`src/rtl/uart_tx_feeder.sv`:
```
// Byte FIFO that feeds a uart_send transmitter.
// It pops one byte per transmit cycle and holds the byte steady until the UART takes it.
module uart_tx_feeder #(
  parameter int DEPTH_LOG2 = 4
) (
  input  logic                  CLK,
  input  logic                  RST,
  input  logic [7:0]            WR_DATA,
  input  logic                  WR_EN,
  output logic                  FULL,
  output logic                  EMPTY,
  output logic [DEPTH_LOG2:0]   COUNT,
  output logic                  OVERFLOW,
  output logic [7:0]            DATA,
  output logic                  DATA_READY,
  input  logic                  TX_IDLE
);

  localparam int DEPTH = 1 << DEPTH_LOG2;
  localparam logic [DEPTH_LOG2:0] DEPTH_CNT = (DEPTH_LOG2+1)'(DEPTH);

  localparam logic [1:0] S_WAIT    = 2'd0;
  localparam logic [1:0] S_PRESENT = 2'd1;
  localparam logic [1:0] S_BUSY    = 2'd2;

  logic [7:0]              mem [DEPTH];
  logic [DEPTH_LOG2-1:0]   wr_ptr;
  logic [DEPTH_LOG2-1:0]   rd_ptr;
  logic [DEPTH_LOG2:0]     count_q;
  logic [DEPTH_LOG2:0]     count_nxt;
  logic                    full_q;
  logic                    empty_q;
  logic                    ovf_q;
  logic [7:0]              data_q;
  logic                    ready_q;
  logic [1:0]              state;
  logic [1:0]              state_nxt;
  logic                    wr_acc;
  logic                    pop;

  // FULL is the registered flag, so a write that races a pop on a full FIFO is still dropped
  assign wr_acc = WR_EN & ~full_q;
  assign pop    = (state == S_WAIT) & ~empty_q & TX_IDLE;

  always_comb begin
    count_nxt = count_q;
    unique case (1'b1)
      (wr_acc & ~pop): count_nxt = count_q + 1'b1;
      (~wr_acc & pop): count_nxt = count_q - 1'b1;
      default:         count_nxt = count_q;
    endcase
  end

  always_comb begin
    state_nxt = state;
    unique case (state)
      S_WAIT:    if (pop) state_nxt = S_PRESENT;
      S_PRESENT: if (!TX_IDLE) state_nxt = S_BUSY;
      S_BUSY:    if (TX_IDLE) state_nxt = S_WAIT;
      default:   state_nxt = S_WAIT;
    endcase
  end

  always_ff @(posedge CLK) begin
    if (!RST && wr_acc) begin
      mem[wr_ptr] <= WR_DATA;
    end
  end

  always_ff @(posedge CLK) begin
    if (RST) begin
      wr_ptr  <= '0;
      rd_ptr  <= '0;
      count_q <= '0;
      full_q  <= 1'b0;
      empty_q <= 1'b1;
      ovf_q   <= 1'b0;
    end else begin
      if (wr_acc) wr_ptr <= wr_ptr + 1'b1;
      if (pop)    rd_ptr <= rd_ptr + 1'b1;
      count_q <= count_nxt;
      full_q  <= (count_nxt == DEPTH_CNT);
      empty_q <= (count_nxt == '0);
      if (WR_EN && full_q) ovf_q <= 1'b1;
    end
  end

  always_ff @(posedge CLK) begin
    if (RST) begin
      state   <= S_WAIT;
      data_q  <= 8'h00;
      ready_q <= 1'b0;
    end else begin
      state <= state_nxt;
      if (pop) begin
        data_q  <= mem[rd_ptr];
        ready_q <= 1'b1;
      end else if (state == S_PRESENT && !TX_IDLE) begin
        ready_q <= 1'b0;
      end
    end
  end

  assign FULL       = full_q;
  assign EMPTY      = empty_q;
  assign COUNT      = count_q;
  assign OVERFLOW   = ovf_q;
  assign DATA       = data_q;
  assign DATA_READY = ready_q;

endmodule

```
`config.mk`:
```
export PLATFORM = ihp-sg13g2
export DESIGN_NAME = uart_tx_feeder
export DESIGN_NICKNAME = d
export VERILOG_FILES = /design/src/rtl/uart_tx_feeder.sv
export SDC_FILE = /design/constraint.sdc
export NUM_CORES = 1
export LEC_CHECK = 0
export ABC_AREA = 1
export BUFFER_PORTS_ARGS = -buffer_cell sg13g2_buf_2
export CAP_MARGIN = 20
export CELL_PAD_IN_SITES_DETAIL_PLACEMENT = 1
export CELL_PAD_IN_SITES_GLOBAL_PLACEMENT = 1
export CORE_MARGIN = 20
export CORE_UTILIZATION = 48
export DETAILED_ROUTE_END_ITERATION = 6
export MAX_ROUTING_LAYER = Metal4
export PLACE_DENSITY = 0.81
export REMOVE_ABC_BUFFERS = 1
export SYNTH_ARGS = -nofsm -noshare
export SYNTH_HDL_FRONTEND = slang
export SYNTH_SLANG_ARGS = --single-unit
```
`constraint.sdc`:
```
create_clock -name CLK -period 2.2 [get_ports CLK]
set_clock_uncertainty 0.2 [all_clocks]
set_input_delay 0.22 -clock CLK [delete_from_list [all_inputs] [get_ports CLK]]
set_output_delay 0.22 -clock CLK [all_outputs]
set_load 0.01 [all_outputs]
```
==> run metrics, run 1 <==
outcome complete, but fails checks; slew at the pin closest to its max-slew limit 0.364 ns; most used cell, CP nand3_1; FF+latch count, synth 155; IO Pins 29; Peak VDD IR 23.6 mV; Slew HR 85.5%; share of post-route cells with drive strength above 1 9.85%; worst path arrival time 1.77 ns; fmax 0.581 GHz; die width 206 µm; LEAKAGE 648 nW; crit-path leading delay family simple AND/OR/NAND/NOR gates; nets 1095; maxcap violations 0; setup TNS 0 ns; clk buf depth 3; Cell Area, Synth 13300 µm²; Metal3 WL 12800 µm; failing checks max-fanout violations; die height 206 µm; CORE AREA 27000 µm²; sequential fraction of the synthesis area 57.2%; hold path cells 4; Slew Viols, Final 0; initial DRC count 300; endpoint class of the critical path flip-flop; hold_buf cts 11; critical path launch point type input pin; worst r2r path cells 9; max-fanout violation count 1; setup violators final 0; # fillers 1792; TritonCTS clock tree done; Sink Count 155; initial antenna violation count 0; DR WL Metal4 842 µm; worst-path fanout max 7; TAP cells 0; GR Util All Layers 13.0%; Post-CTS Setup Repair Bufs 0; drt drc 0; post_cts resized 0; gpl congestion 0.579; wl on Metal2 15300 µm; Final Util 60.8%; Routed WL 29000 µm; DR pass1 iterations 4; ANT cells 0; first-pass GRT wire length 45400 µm; largest net degree at the start of global routing 17; wire length per cell 26.7 µm; Top FF cell, synth dfrbpq_1; Initial Util 49.2%; Area Growth Syn to Fin 23.7%; clock slew seen by the registers of the worst setup and hold paths 0.03 ns; Tmin final 1.72 ns; Final period util 78.2%; CP required 2.25 ns; grt total ovfl 0; Num CTS Buffers 49; Avg Cell Area, Syn 16.3 µm²; number of port buffers 28; DR vias/cell 5.78; Yosys Warn Count 1; H-tree depth 5; Final Hold Viols 0; dpl hpwl 21700 µm; critical path, cell by cell dlygate4sd3_1 -> buf_2 -> inv_2 -> nor2_2 -> nand3_1 -> nand2_1 -> xnor2_1 -> nand3_1 -> nor2_2 -> nand3_1 -> nand2_1; CP Buf/Inv Count 3; RSZ-0062 raised after global routing no; pre-CTS setup slack 0.501 ns; library cells used by synthesis 27; WP depth 11; crit path kind input pin to flip-flop; DRT antenna net count 0; CTS root buf buf_8; clock latency on the worst-skew pair 0.37 ns; Cells after Synth 814; vias in the first global route 6641; total power divided by cell area 498 nW/µm²; slack of the critical path 0.480 ns; num rows 43; Crit-path slowest cell dlygate4sd3_1; Max stage delay on crit path 0.34 ns; via count 6278; worst hold path class input pin to flip-flop; full die area 42600 µm²
-- area by class of cell --
type | count | area, µm² | area share, %
Clock buffer | 49 | 1500 | 9.16
Clock inverter | 5 | 27.2 | 0.166
Inverter | 35 | 200 | 1.22
Multi-Input combinational cell | 560 | 4890 | 29.8
Sequential cell | 155 | 7590 | 46.2
Tie cell | 155 | 1120 | 6.85
Timing Repair Buffer | 127 | 1080 | 6.60
-- final timing paths --
check	slack [ns]	endpoint	startpoint
hold reg to reg	0.09	mem[13][0]$_DFFE_PP_	mem[13][0]$_DFFE_PP_
setup / recovery	0.48	EMPTY$_SDFF_PP1_	TX_IDLE
setup reg to reg	0.48	DATA[2]$_SDFFE_PP0P_	rd_ptr[1]$_SDFFE_PP0P_
hold / removal	0.05	mem[8][7]$_DFFE_PP_	WR_DATA[7]
-- cell usage after synthesis, drive strengths merged (4+ instances only) --
library cell	n	share of area [%]
o21ai	160	11
a21oi	41	2.8
dfrbpq	155	57
buf	63	4.5
a22oi	13	1.1
nand3	67	4.6
nor2	43	2.6
nand2	171	9.6
nor3	4	0.33
nand2b	41	2.8
a221oi	9	0.98
inv	35	1.5
-- layer usage --
layer / share of wire (%) / global-route usage, %
Metal2: 53 / 23.5
Metal3: 44 / 14.7
Metal4: 2.9 / 0.0633
Metal5: 0 / -
-- sequential cells by signal, summed over array words and instances, names as in the netlist --
register and cells:
FULL 1, rd_ptr 4, state 2, COUNT 5
DATA_READY 1, EMPTY 1, OVERFLOW 1, wr_ptr 4
DATA 8, mem 128
-- worst register-to-register path: cells and delay by family (launching register included) --
family	cells	stage delay, ns
buffers and inverters	3	0.63
AND/OR/NAND/NOR	4	0.42
flip-flops	1	0.19
AO/OA/AOI/OAI	2	0.16
-- metrics by stage --
step / power (mW) / instances / hold slack [ns] / cell area [µm²]
final: 8.18 / 1086 / 0.0542 / 16400
after global routing: 8.44 / 1086 / 0.0835 / 16400
after CTS: 8.19 / 1086 / 0.0515 / 16400
after detailed placement: 5.04 / 1021 / 0.0798 / 14700
after global placement: 5.02 / 1021 / 0.0759 / 14700
after floorplan: 4.76 / 905 / 0.0657 / 13800
-- power breakdown --
group / total [mW] / internal, mW / switching [mW]
Combinational: 0.744 / 0.287 / 0.457
Clock: 3.13 / 2.16 / 0.973
Sequential: 4.30 / 4.18 / 0.113
-- cell usage in the layout, fill, tap and decap left out, types with 5 or more instances in the layout --
| cell | n |
|---|---|
| nand2_1 | 161 |
| buf_1 | 85 |
| buf_2 | 30 |
| dlygate4sd3_1 | 11 |
| nand2_2 | 10 |
| tiehi | 155 |
| o21ai_1 | 160 |
| dfrbpq_1 | 155 |
| nand2b_1 | 41 |
| inv_2 | 5 |
| buf_8 | 33 |
| a21oi_1 | 40 |
| inv_1 | 35 |
| nor2_2 | 8 |
| nand3_1 | 67 |
| buf_16 | 16 |
| nor2_1 | 35 |
| a221oi_1 | 9 |
| a22oi_1 | 13 |
-- cell families after synthesis --
family	synth area share [%]
compound gates	16.1
flops	57.2
other cells	0.0547
simple gates	20.5
buf+inv	5.96
xor+xnor	0.219
(Power assumes the default switching activity.)
==> run 2: changes to the inputs <==
==> constraint.sdc (replaced) <==
create_clock -name CLK -period 1.8 [get_ports CLK]
set_clock_uncertainty 0.2 [all_clocks]
set_input_delay 0.18 -clock CLK [delete_from_list [all_inputs] [get_ports CLK]]
set_output_delay 0.18 -clock CLK [all_outputs]
set_load 0.01 [all_outputs]
==> run metrics, run 2 (same netlist as run 1, synthesis figures left out) <==
gpl congestion 0.576; ANT cells 0; wire length per cell 27.6 µm; vias in the first global route 6797; total power divided by cell area 608 nW/µm²; RSZ-0062 raised after global routing no; Slew HR 86.8%; worst-path fanout max 7; internal power 8.11 mW; Sink Count 155; clk buf depth 3; CORE AREA 27000 µm²; Num CTS Buffers 49; failing checks max-fanout violations; GR Util All Layers 13.5%; max-fanout violation count 1; TAP cells 0; Psw 1.91 mW; Final period util 88.3%; combinational power share 9.2%; outcome complete, but fails checks; Metal3 WL 13400 µm; Peak VDD IR 14.1 mV; worst hold path class input pin to flip-flop; Routed WL 30200 µm; DR WL Metal4 924 µm; DR vias/cell 5.77; most common cell after layout, fill and taps aside nand2_1; Largest register FFs 128; DRT antenna net count 0; Clock power frac 38.3%; most frequent cells in the layout 161 x nand2_1, 160 x o21ai_1, 155 x dfrbpq_1, 155 x tiehi, 88 x buf_1; num rows 43; CTS root buf buf_8; grt total ovfl 0; IO Pins 29; Final Hold Viols 0; setup TNS 0 ns; CP required 1.86 ns; Net Sw Frac 19.1%; setup violators final 0; reg2reg setup slack 0.21 ns; initial antenna violation count 0; Flop pwr share 52.5%; Area Growth Syn to Fin 24.2%; dpl hpwl 22300 µm; crit path kind flip-flop to flip-flop; share of post-route cells with drive strength above 1 10.4%; die height 206 µm; die width 206 µm; H-tree depth 5; Tmin final 1.59 ns; maxcap violations 0; slack of the critical path 0.210 ns; wl on Metal2 15900 µm; full die area 42600 µm²; TritonCTS clock tree done; endpoint class of the critical path flip-flop; DR pass1 iterations 4; initial DRC count 388; critical path launch point type flip-flop; worst path arrival time 1.65 ns; Slew Viols, Final 0; largest net degree at the start of global routing 17; largest register by flop count mem; clock latency on the worst-skew pair 0.39 ns; pre-CTS setup slack 0.132 ns; via count 6307; first-pass GRT wire length 46600 µm; LEAKAGE 641 nW; number of port buffers 28; clock slew seen by the registers of the worst setup and hold paths 0.03 ns; fmax 0.629 GHz; slew at the pin closest to its max-slew limit 0.330 ns; nets 1103; Top Metal Used Metal4; drt drc 0; Initial Util 49.2%
==> run 2: cell count changes in the layout (fill, tap and decap cells not counted), sizes merged <==
cell         before  now
buf             165  175
dlygate4sd3      11    9
==> run 2: worst max-delay path, stage by stage (launching register included) <==
cell,delay (ns)
dfrbpq_1,0.20
inv_1,0.13
buf_1,0.20
buf_1,0.19
nand3_1,0.11
nand3_1,0.07
nand3_1,0.14
a21oi_1,0.10
a21oi_1,0.05
nor2_1,0.07
==> run 2: area by class of cell <==
| type | count | area [µm²] |
|---|---|---|
| clock buffers | 49 | 1500 |
| clock inverters | 5 | 27.2 |
| repair buffers | 135 | 1160 |
| fillers | 1788 | 10500 |
| flip-flops and latches | 155 | 7590 |
| multi-input cells | 560 | 4890 |
| inverters | 35 | 200 |
| tie cells | 155 | 1120 |
==> run 2: worst paths after layout <==
kind / to / depth (start not counted) / startpoint
worst max-delay path: DATA[1]$_SDFFE_PP0P_ / 9 / rd_ptr[1]$_SDFFE_PP0P_
worst max register to register: DATA[1]$_SDFFE_PP0P_ / 9 / rd_ptr[1]$_SDFFE_PP0P_
worst min-delay path: mem[1][7]$_DFFE_PP_ / 4 / WR_DATA[7]
worst min register to register: OVERFLOW$_SDFFE_PP0P_ / 2 / OVERFLOW$_SDFFE_PP0P_
==> run 2: per-stage QoR <==
stage	utilization, %	total power, mW	hold WS (ns)	area, µm²	instances
final	61.1	10.0	0.0360	16500	1094
after global routing	61.1	10.4	0.0257	16500	1094
after CTS	61.0	10.0	0.00629	16500	1091
after detailed placement	54.7	6.18	0.0797	14800	1028
after global placement	54.7	6.15	0.0760	14800	1028
after floorplan	-	5.82	0.0327	13800	905
==> run 2: per-layer routing <==
metal,up-vias,global-route usage [%]
Metal1,3269,-
Metal2,2930,24.3
Metal3,108,15.5
Metal4,0,0
Metal5,-,-
==> run 2: power groups by stage <==
stage | sequential (mW) | combinational, mW | clock [mW]
5_1_grt | 5.29 | 1.03 | 4.03
3_3_place_gp | 5.30 | 0.856 | 0
4_1_cts | 5.27 | 0.905 | 3.86
6_report | 5.27 | 0.919 | 3.84
2_1_floorplan | 5.27 | 0.554 | 0
3_5_place_dp | 5.30 | 0.880 | 0
==> run 2: what timing repair did <==
| action | CTS | global route |
|---|---|---|
| gates resized for setup | 0 | 0 |
| setup buffers | 0 | 3 |
| hold buffers | 9 | 0 |
| setup endpoints to repair | 0 | 8 |
| endpoints found under the hold margin | 30 | 0 |
==> run 3: changes to the inputs <==
--- a/config.mk
+++ b/config.mk
@@ -15,6 +15,7 @@
 export DETAILED_ROUTE_END_ITERATION = 6
 export MAX_ROUTING_LAYER = Metal4
 export PLACE_DENSITY = 0.81
+export RECOVER_POWER = 100
 export REMOVE_ABC_BUFFERS = 1
 export SYNTH_ARGS = -nofsm -noshare
 export SYNTH_HDL_FRONTEND = slang
==> run metrics, run 3 (same netlist as run 1, synthesis figures left out) <==
outcome complete, but fails checks; failing checks max-fanout violations; Tmin final 1.60 ns; TritonCTS clock tree done; dpl hpwl 22300 µm; Final Util 60.8%; H-tree depth 5; slew at the pin closest to its max-slew limit 0.329 ns; DRT antenna net count 0; GR Util All Layers 13.5%; DR vias/cell 5.79; vias in the first global route 6797; slack of the critical path 0.204 ns; TAP cells 0; worst path arrival time 1.66 ns; die width 206 µm; Peak VDD IR 14.0 mV; LEAKAGE 643 nW; Routed WL 30200 µm; Initial Util 49.2%; full die area 42600 µm²; CP required 1.86 ns; Cell Count Post-Placement 1028; hold path cells 4; Sink Count 155; Final Hold Viols 0; wire length per cell 27.6 µm; most frequent cells in the layout 165 x nand2_1, 160 x o21ai_1, 155 x dfrbpq_1, 155 x tiehi, 107 x buf_1; worst-path fanout max 7; setup TNS 0 ns; nets 1103; num rows 43; reg2reg setup slack 0.21 ns; clk buf depth 3; Final period util 88.6%; clock latency on the worst-skew pair 0.38 ns; initial DRC count 385; share of post-route cells with drive strength above 1 7.68%; RSZ-0062 raised after global routing no; DR pass1 iterations 4; total power divided by cell area 609 nW/µm²; CTS root buf buf_8; gpl congestion 0.576; Hold EP mem[1][7]$_DFFE_PP_; fin area 16400 µm²; Slew HR 86.9%; via count 6332; initial antenna violation count 0; endpoint class of the critical path flip-flop; Area Growth Syn to Fin 23.6%; fmax 0.627 GHz; CORE AREA 27000 µm²; die height 206 µm; largest net degree at the start of global routing 17; worst r2r src FULL$_SDFF_PP0_; Slew Viols, Final 0; number of port buffers 28; pre-CTS setup slack 0.132 ns; crit path kind input pin to flip-flop; ANT cells 0; largest register by flop count mem; Num CTS Buffers 49; most common cell after layout, fill and taps aside nand2_1; Pwr Total 10.0 mW; Largest register FFs 128; critical path launch point type input pin; worst hold path class input pin to flip-flop; FF-to-FF End EMPTY$_SDFF_PP1_; clock slew seen by the registers of the worst setup and hold paths 0.02 ns; Worst Setup SP WR_EN; max-fanout violation count 1; final hold slack 0.0377 ns; setup violators final 0; final non-filler cell total 1094; grt total ovfl 0; Placed Area 14800 µm²; IO Pins 29; first-pass GRT wire length 46600 µm; maxcap violations 0; post_cts resized 0; worst r2r path cells 11; drt drc 0; HP Start WR_DATA[7]
==> run 3: final cells by class <==
type,count,area [µm²]
clock buffer,49,1500
clock inverter,5,27.2
fill,1797,10600
inverter,35,194
multi-input combinational,560,4850
sequential,155,7590
tie,155,1120
timing repair buffer,135,1120
==> run 3: per-layer routing <==
layer	GRT usage [%]	wire, µm	vias up
Metal2	24.3	15900	2946
Metal4	0	888	0
Metal5	-	0	-
Metal3	15.5	13400	120
Metal1	-	-	3266
==> run 3: worst max path at each step <==
stage,slack (ns),endpoint
2_1_floorplan,0.01,DATA[3]$_SDFFE_PP0P_
3_3_place_gp,0.15,mem[0][1]$_DFFE_PP_
3_5_place_dp,0.13,mem[0][6]$_DFFE_PP_
4_1_cts,0.12,mem[0][6]$_DFFE_PP_
5_1_grt,0.02,DATA[2]$_SDFFE_PP0P_
6_report,0.20,EMPTY$_SDFF_PP1_
==> run 3: where the power goes <==
part | total [mW] | internal [mW] | switching (mW)
Clock | 3.83 | 2.64 | 1.19
Sequential | 5.26 | 5.11 | 0.150
Combinational | 0.900 | 0.338 | 0.562
Total | 10.0 | 8.09 | 1.90
==> run 3: worst max-delay path, cell delays in order <==
cell and delay (ns):
dlygate4sd3_1 0.35, buf_2 0.08, nand2_2 0.11, nand3_1 0.07, buf_1 0.16, nand2_1 0.08, a21oi_1 0.15, nor2b_1 0.09
nor2_1 0.08, xnor2_1 0.14, nand3_1 0.13, nand2_1 0.04
==> run 3: timing repair <==
action                                 in CTS  in global routing
endpoints found under the hold margin      30                  0
setup endpoints to repair                   0                  8
hold buffers                                9                  0
setup buffers                               0                  3
